## src/rtl/tt_ternary_pkg.sv

```systemverilog
// Shared types and field layout for the ternary job sequencer.
package tt_ternary_pkg;

   typedef enum logic [1:0] {
      S_IDLE    = 2'd0,
      S_LOAD    = 2'd1,
      S_COMPUTE = 2'd2,
      S_DRAIN   = 2'd3
   } state_e;

   localparam int MAX_IN_LEN_DEF  = 16;
   localparam int MAX_OUT_LEN_DEF = 8;

   // cmd_param layout: {in_len-1, out_len-1}
   localparam int OUT_LEN_LSB = 0;
   localparam int OUT_LEN_W   = 3;
   localparam int IN_LEN_LSB  = 3;
   localparam int IN_LEN_W    = 4;
   localparam int PARAM_W     = IN_LEN_W + OUT_LEN_W;

   // Shared beat counter must reach 256 activation vectors
   localparam int CNT_W = 9;

   // Beats in one weight image: each row is an MSB beat followed by an LSB beat
   function automatic logic [CNT_W-1:0] load_beats(input logic [OUT_LEN_W-1:0] out_len_m1);
      return CNT_W'({out_len_m1, 1'b0}) + CNT_W'(2);
   endfunction

   // Activation vectors per job; an encoded 0 stands for 256
   function automatic logic [CNT_W-1:0] nvec_beats(input logic [7:0] nvec);
      return {(nvec == 8'd0), nvec};
   endfunction

endpackage

```

## src/rtl/tt_ternary_ctrl.sv

```systemverilog
// Job sequencer: gates one weight image into the loader, streams activation
// beats to the matmul, waits out the matmul pipeline, then reports done/err.
module tt_ternary_ctrl
   import tt_ternary_pkg::*;
#(
   parameter int MAX_IN_LEN  = MAX_IN_LEN_DEF,
   parameter int MAX_OUT_LEN = MAX_OUT_LEN_DEF,
   parameter int MM_LATENCY  = 2
) (
   input  logic               clk,
   input  logic               rst_n,
   input  logic               ena,
   input  logic               cmd_start,
   input  logic [PARAM_W-1:0] cmd_param,
   input  logic [7:0]         cmd_nvec,
   input  logic               cmd_skip_load,
   input  logic               in_valid,
   output logic               ld_ena,
   output logic [PARAM_W-1:0] ld_param,
   input  logic               ld_done,
   output logic               mm_valid,
   output logic               mm_last,
   output logic               busy,
   output logic               done,
   output logic               err
);

   // The field layout and counter width are sized for these limits
   if (MM_LATENCY < 1 || MAX_OUT_LEN > (1 << OUT_LEN_W) || MAX_IN_LEN > (1 << IN_LEN_W) ||
       IN_LEN_LSB != OUT_LEN_LSB + OUT_LEN_W) begin : g_param_check
      $error("tt_ternary_ctrl: unsupported parameter combination");
   end

   localparam logic [CNT_W-1:0] DRAIN_LAST = CNT_W'(MM_LATENCY - 1);

   state_e             state_q, state_d;
   logic [CNT_W-1:0]   cnt_q, cnt_d;
   logic [7:0]         nvec_q, nvec_d;
   logic [PARAM_W-1:0] param_q, param_d;
   logic               flag_q, flag_d;
   logic               busy_q, done_q, err_q;
   logic               done_d, err_d;
   logic               beat, load_last, comp_last;

   assign beat      = in_valid & ena;
   assign load_last = (cnt_q + CNT_W'(1)) == load_beats(param_q[OUT_LEN_LSB +: OUT_LEN_W]);
   assign comp_last = (cnt_q + CNT_W'(1)) == nvec_beats(nvec_q);

   assign ld_param = param_q;
   assign busy     = busy_q;
   assign done     = done_q;
   assign err      = err_q;

   // State, shared counter, job latches and registered status outputs
   always_ff @(posedge clk or negedge rst_n) begin
      if (!rst_n) begin
         state_q <= S_IDLE;
         cnt_q   <= '0;
         nvec_q  <= '0;
         param_q <= '0;
         flag_q  <= 1'b0;
         busy_q  <= 1'b0;
         done_q  <= 1'b0;
         err_q   <= 1'b0;
      end else begin
         state_q <= state_d;
         cnt_q   <= cnt_d;
         nvec_q  <= nvec_d;
         param_q <= param_d;
         flag_q  <= flag_d;
         busy_q  <= (state_d != S_IDLE);
         done_q  <= done_d;
         err_q   <= err_d;
      end
   end

   // Next-state, counter and pulse decisions
   always_comb begin
      state_d = state_q;
      cnt_d   = cnt_q;
      nvec_d  = nvec_q;
      param_d = param_q;
      flag_d  = flag_q;
      done_d  = 1'b0;
      err_d   = 1'b0;
      unique case (state_q)
         S_IDLE: begin
            if (cmd_start && ena) begin
               param_d = cmd_param;
               nvec_d  = cmd_nvec;
               cnt_d   = '0;
               flag_d  = 1'b0;
               state_d = cmd_skip_load ? S_COMPUTE : S_LOAD;
            end
         end
         S_LOAD: begin
            flag_d = flag_q | ld_done;
            if (beat) begin
               if (load_last) begin
                  cnt_d = '0;
                  if (flag_q || ld_done) begin
                     state_d = S_COMPUTE;
                  end else begin
                     err_d   = 1'b1;
                     state_d = S_IDLE;
                  end
               end else begin
                  cnt_d = cnt_q + CNT_W'(1);
               end
            end else if (cnt_q != '0) begin
               // The loader cannot stall once a load is open
               err_d   = 1'b1;
               cnt_d   = '0;
               state_d = S_IDLE;
            end
         end
         S_COMPUTE: begin
            if (beat) begin
               if (comp_last) begin
                  cnt_d   = '0;
                  state_d = S_DRAIN;
               end else begin
                  cnt_d = cnt_q + CNT_W'(1);
               end
            end
         end
         S_DRAIN: begin
            if (ena) begin
               if (cnt_q >= DRAIN_LAST) begin
                  cnt_d   = '0;
                  done_d  = 1'b1;
                  state_d = S_IDLE;
               end else begin
                  cnt_d = cnt_q + CNT_W'(1);
               end
            end
         end
         default: state_d = S_IDLE;
      endcase
      // A request while busy is rejected; done takes precedence so the pulses never overlap
      if (cmd_start && state_q != S_IDLE && !done_d) begin
         err_d = 1'b1;
      end
   end

   // Beat strobes follow in_valid combinationally so data and enable share a cycle
   always_comb begin
      ld_ena   = 1'b0;
      mm_valid = 1'b0;
      mm_last  = 1'b0;
      unique case (state_q)
         S_LOAD:    ld_ena = beat;
         S_COMPUTE: begin
            mm_valid = beat;
            mm_last  = beat & comp_last;
         end
         default: ;
      endcase
   end

endmodule

```

## config.mk

```make
export PLATFORM = ihp-sg13g2
export DESIGN_NAME = tt_ternary_ctrl
export DESIGN_NICKNAME = d
export VERILOG_FILES = /design/src/rtl/tt_ternary_pkg.sv /design/src/rtl/tt_ternary_ctrl.sv
export SDC_FILE = /design/constraint.sdc
export NUM_CORES = 1
export LEC_CHECK = 0
export BUFFER_PORTS_ARGS = -buffer_cell sg13g2_buf_2
export CAP_MARGIN = 30
export CORE_ASPECT_RATIO = 1.2
export CORE_MARGIN = 25
export CORE_UTILIZATION = 61
export CTS_CLUSTER_SIZE = 6
export DETAILED_ROUTE_END_ITERATION = 8
export PLACE_DENSITY = 0.91
export SLEW_MARGIN = 10
export SYNTH_ARGS = -nofsm -noshare
export SYNTH_HDL_FRONTEND = slang
export SYNTH_SLANG_ARGS = --single-unit
```

## constraint.sdc

```tcl
create_clock -name clk -period 2.7 [get_ports clk]
set_input_delay 0.405 -clock clk [delete_from_list [all_inputs] [get_ports clk]]
set_output_delay 0.405 -clock clk [all_outputs]
set_load 0.02 [all_outputs]
```

Word-level counts from Yosys, hierarchy flattened
Cells that the tools add are included.
{"block": "totals", "reg_bits": 30, "input_bits": 22, "output_inout_bits": 13, "wordCells": 71}
{"block": "op_classes", "add_sub_neg": 2, "order_cmp": 1, "n_eq_ne": 9, "muxes": 34, "bitwise": 3, "n_reduce_logical": 14}
{"operator": "$mux 9", "count": 8}
{"operator": "$pmux 9 s4", "count": 1}
{"operator": "$mux 2", "count": 10}
{"operator": "$mux 1", "count": 13}
{"operator": "$add 9x1->9 const B", "count": 1}
{"operator": "$eq 9x5->1", "count": 1}
{"operator": "$eq 9x9->1", "count": 1}
{"operator": "$ge 9x1->1 const B", "count": 1}
{"operator": "$reduce_bool 9->1", "count": 1}
{"operator": "$logic_not 8->1", "count": 1}
{"operator": "$pmux 2 s4", "count": 1}
{"operator": "$ne 2x2->1 const B", "count": 3}
{"operator": "$reduce_bool 2->1", "count": 3}
{"operator": "$add 4x2->5 const B", "count": 1}
{"operator": "$eq 2x2->1 const B", "count": 2}
{"operator": "$reduce_and 2->1", "count": 2}
{"operator": "$reduce_and 4->1", "count": 1}
{"operator": "$logic_and 1x1->1", "count": 3}
{"operator": "$ne 3x3->1 const B", "count": 1}
{"operator": "$and 1x1->1", "count": 2}
{"operator": "$eq 2x1->1 const B", "count": 1}
{"operator": "$logic_not 2->1", "count": 1}
{"operator": "$pmux 1 s2", "count": 1}
{"operator": "$logic_not 1->1", "count": 1}
{"operator": "other kinds (2)", "count": 2}

Logic depth before layout (Yosys ltp)
{"block": "logic_depth", "depth_word": 7, "depth_mapped": 10, "mapped_depth_nobuf": 7}

Least setup slack after synthesis
OpenSTA, ideal clock, no wires.
{"block": "synth_timing", "kind": "register to output", "startpoint": "reg cnt_q[2]", "endpoint": "out mm_last", "arrival_time_ns": 1.293, "required_ns": 2.295, "path_slack_ns": 1.002, "stages_incl_launch_ff": 8, "path_buffers": 2, "path_cell_list": "dfrbpq_1 -> buf_8 -> and4_1 -> buf_4 -> nand4_1 -> a21o_1 -> a221oi_1 -> and3_1"}
{"block": "synth_between", "elab_chain_cells": 4}
{"element": "start: declaration", "line_no": "tt_ternary_ctrl.sv:37", "text": "logic [CNT_W-1:0] cnt_q, cnt_d;"}
{"element": "start signal: assignment", "line_no": "tt_ternary_ctrl.sv:67", "text": "cnt_q <= cnt_d;"}
{"element": "$add 9x1->9", "line_no": "tt_ternary_ctrl.sv:47", "text": "assign comp_last = (cnt_q + CNT_W'(1)) == nvec_beats(nvec_q);"}
{"element": "$eq 9x9->1", "line_no": "tt_ternary_ctrl.sv:47"}
{"element": "$and 1x1->1", "line_no": "tt_ternary_ctrl.sv:155", "text": "mm_last = beat & comp_last;"}
{"element": "$mux 1", "line_no": "tt_ternary_ctrl.sv:151", "text": "unique case (state_q)"}
{"element": "end: declaration", "line_no": "tt_ternary_ctrl.sv:22", "text": "output logic mm_last,"}
No other way between the ends.

Worst setup path after layout
Ends and elaborated chain as after synthesis.

==> results.md <==
* RSZ-0062 raised after global routing: no
* Worst path max stage delay at 0.30 ns
* Reg-to-reg setup timing slack at 0.82 ns
* Placed instance area at 3700 um2
* Num rows at 21
* Fin cells at 267
* YS warnings at 1
* Setup TNS at 0 ns
* Final instance area at 3840 um2
* Io pins at 35
* Crit share post-route at 81.7%
* Worst-path cell chain: and4_1 > nand4_1 > a21o_1 > a221oi_1 > and3_1 > buf_2
* Hold path cells at 2
* Core Area at 5370 um2
* Placed Cells at 256
* Antenna viol nets, final at 0
* Max Cap Viol at 0
* Resized cells post-CTS at 0
* Root Buffer Master: buf_4
* Initial DRC count at 132
* Average cell area after synthesis at 15.4 um2
* Die Y-Extent at 132 um
* Clock transition at path regs at 0.04 ns
* F_max at 0.453 GHz
* Placer Congestion at 0.488
* Worst skew pair latency at 0.22 ns
* Bufs on Longest Clock Path at 2
* Number of buffers and inverters on the critical path at 1
* Final Slew Violations at 0
* Worst R2R Path Depth at 8
* GR Util All Layers at 6.59%
* CP Data Required Time at 2.30 ns
* Setup violators final at 0
* Syn nets at 244
* Clock Skew at 0.00495 ns
* Largest cells by area after synthesis: dfrbpq_1, mux2_1, o21ai_1, nor2_1, a21oi_1
* Leak at 113 nW
* DP Worst Slack at 0.755 ns
* Sequential area share after synthesis at 43.0%
* Full die area at 15600 um2
* Largest net degree at the start of global routing at 9
* Drt pass-1 iters at 4
* Global-route wire length before repair at 11400 um
* Tapcells at 0
* VDD IR-drop max at 5.39 mV
* Post-CTS Setup Bufs at 0
* Drt total wl at 7070 um
* DP Wirelength at 5520 um
* CP arrival at 1.80 ns
* Worst setup SP type: flop
* DR DRC count at 0
* Synthesized flop and latch total at 30
* Clock sinks at 30
* Max-fanout violation count at 0
* Initial Util at 63.7%
* I/O Buffers at 34
* Final hold vios at 0
* Gate Count Post-Synth at 222
* Finished Core Util at 71.5%
* Final net count at 289
* Yosys top cell area share at 43.0%
* Status: completed
* HP Class: flop to flop
* Final worst path period need at 2.21 ns
* H-tree levels at 3
* Synthesized area at 3420 um2
* Vias/cell at 6.79
* Hold buffer count at CTS at 0
* Yosys top cell by area: dfrbpq_1
* Antenna violations before repair at 0
* Setup Crit Path Kind: flop to output pin
* Synth unique cells at 31
* CP Capture Type: output pin
* Worst Max-Slew Pin Slew at 0.367 ns
* Fraction of layout cells with a size suffix above 1 at 17.2%
* Delay-heaviest family, CP: simple AND/OR/NAND/NOR gates
* CTS tree: done
* Routed length per instance at 26.5 um
* Crit-path max FO at 8
* GRT Residual Overflow at 0
* TritonCTS buffer count at 9
* Final setup margin at 0.494 ns
* Die W at 118 um
* Worst path slowest cell: and4_1
* Power Dens Cells at 444 nW/um2
* Antenna diode count at 0
* Number of global-route vias before repair at 1780
* P&R area growth vs syn at 12.3%
* Via count at 1812
* Headroom to the max-slew limit at 85.4%
* Cell depth of the worst setup path at 6
==> state kept, by name (all words and copies together), names as in the netlist <==
name      cells
cnt_q         9
err           1
state_q       2
busy          1
flag_q        1
nvec_q        8
done          1
ld_param      7
==> power by group <==
part | switching [mW] | total, mW | internal (mW)
clock network | 0.106 | 0.230 | 0.124
registers | 0.0984 | 0.912 | 0.813
logic | 0.312 | 0.563 | 0.251
==> layer usage <==
| layer | wire (um) | global-route usage (%) |
|---|---|---|
| Metal5 | 0 | 0 |
| Metal3 | 2790 | 9.13 |
| Metal2 | 3720 | 18.1 |
| Metal4 | 553 | 0.209 |
==> cells by family after synthesis <==
kind of cell | count (synthesis) | share of synthesized area [%]
buf+inv | 27 | 5.94
mux | 14 | 7.43
simple gates | 92 | 24.8
compound gates | 51 | 15.5
flops | 30 | 43.0
xor+xnor | 8 | 3.40
==> cell type report <==
class | count | area [um2]
timing repair buffer | 47 | 405
clock inverter | 2 | 10.9
fill | 273 | 1530
clock buffer | 9 | 131
multi-input combinational | 165 | 1750
inverter | 14 | 76.2
sequential | 30 | 1470
==> layout by cell type (no fill, tap or decap), drive strengths merged <==
cell    netlist  routed
or2           2       2
nand3b        3       3
a221oi        7       7
nor2b         7       7
a21oi        15      15
nor4          8       8
xor2          3       3
nor2         18      18
inv          14      16
or3           1       1
a21o          4       4
mux2         14      14
xnor2         5       5
and3          1       1
nand4         5       5
dfrbpq       30      30
a22oi         5       5
nand2b        8       8
nand3        11      11
nor3          7       7
o21ai        20      20
nand2        14      14
or4           2       2
buf          13      56
and2          3       3
and4          2       2
==> worst paths after layout <==
path,end,startpoint
max,mm_last,cnt_q[2]$_DFFE_PN0P_
min,flag_q$_DFFE_PN0P_,state_q[0]$_DFF_PN0_
max reg2reg,busy$_DFF_PN0_,cnt_q[0]$_DFFE_PN0P_
min reg2reg,flag_q$_DFFE_PN0P_,state_q[0]$_DFF_PN0_
max in group asynchronous,nvec_q[2]$_DFFE_PN0P_,rst_n
min in group asynchronous,busy$_DFF_PN0_,rst_n
==> worst min-delay path: cells and delay by family, from the launching register on <==
kind               cells  cell delay, ns
AOI/OAI and AO/OA      1            0.05
DFF                    1            0.19
and+or+nand+nor        1            0.03
==> per-stage QoR <==
| step | hold WS (ns) | total power [mW] |
|---|---|---|
| after detailed placement | 0.291 | 1.47 |
| after CTS | 0.308 | 1.71 |
| after floorplan | 0.278 | 1.30 |
| after global routing | 0.323 | 1.80 |
| final | 0.302 | 1.70 |
| after global placement | 0.288 | 1.45 |
==> cell usage after synthesis (all sizes together) <==
cell	n
inv	14
nand3	11
and4	2
xor2	3
a221oi	7
and2	3
dfrbpq	30
nand2b	8
nand4	5
nor4	8
a21oi	15
o21ai	20
and3	1
nand3b	3
or4	2
xnor2	5
or2	2
nor3	7
or3	1
buf	13
nand2	14
nor2b	7
a22oi	5
nor2	18
a21o	4
mux2	14
Power figures use the tool's default switching activity.
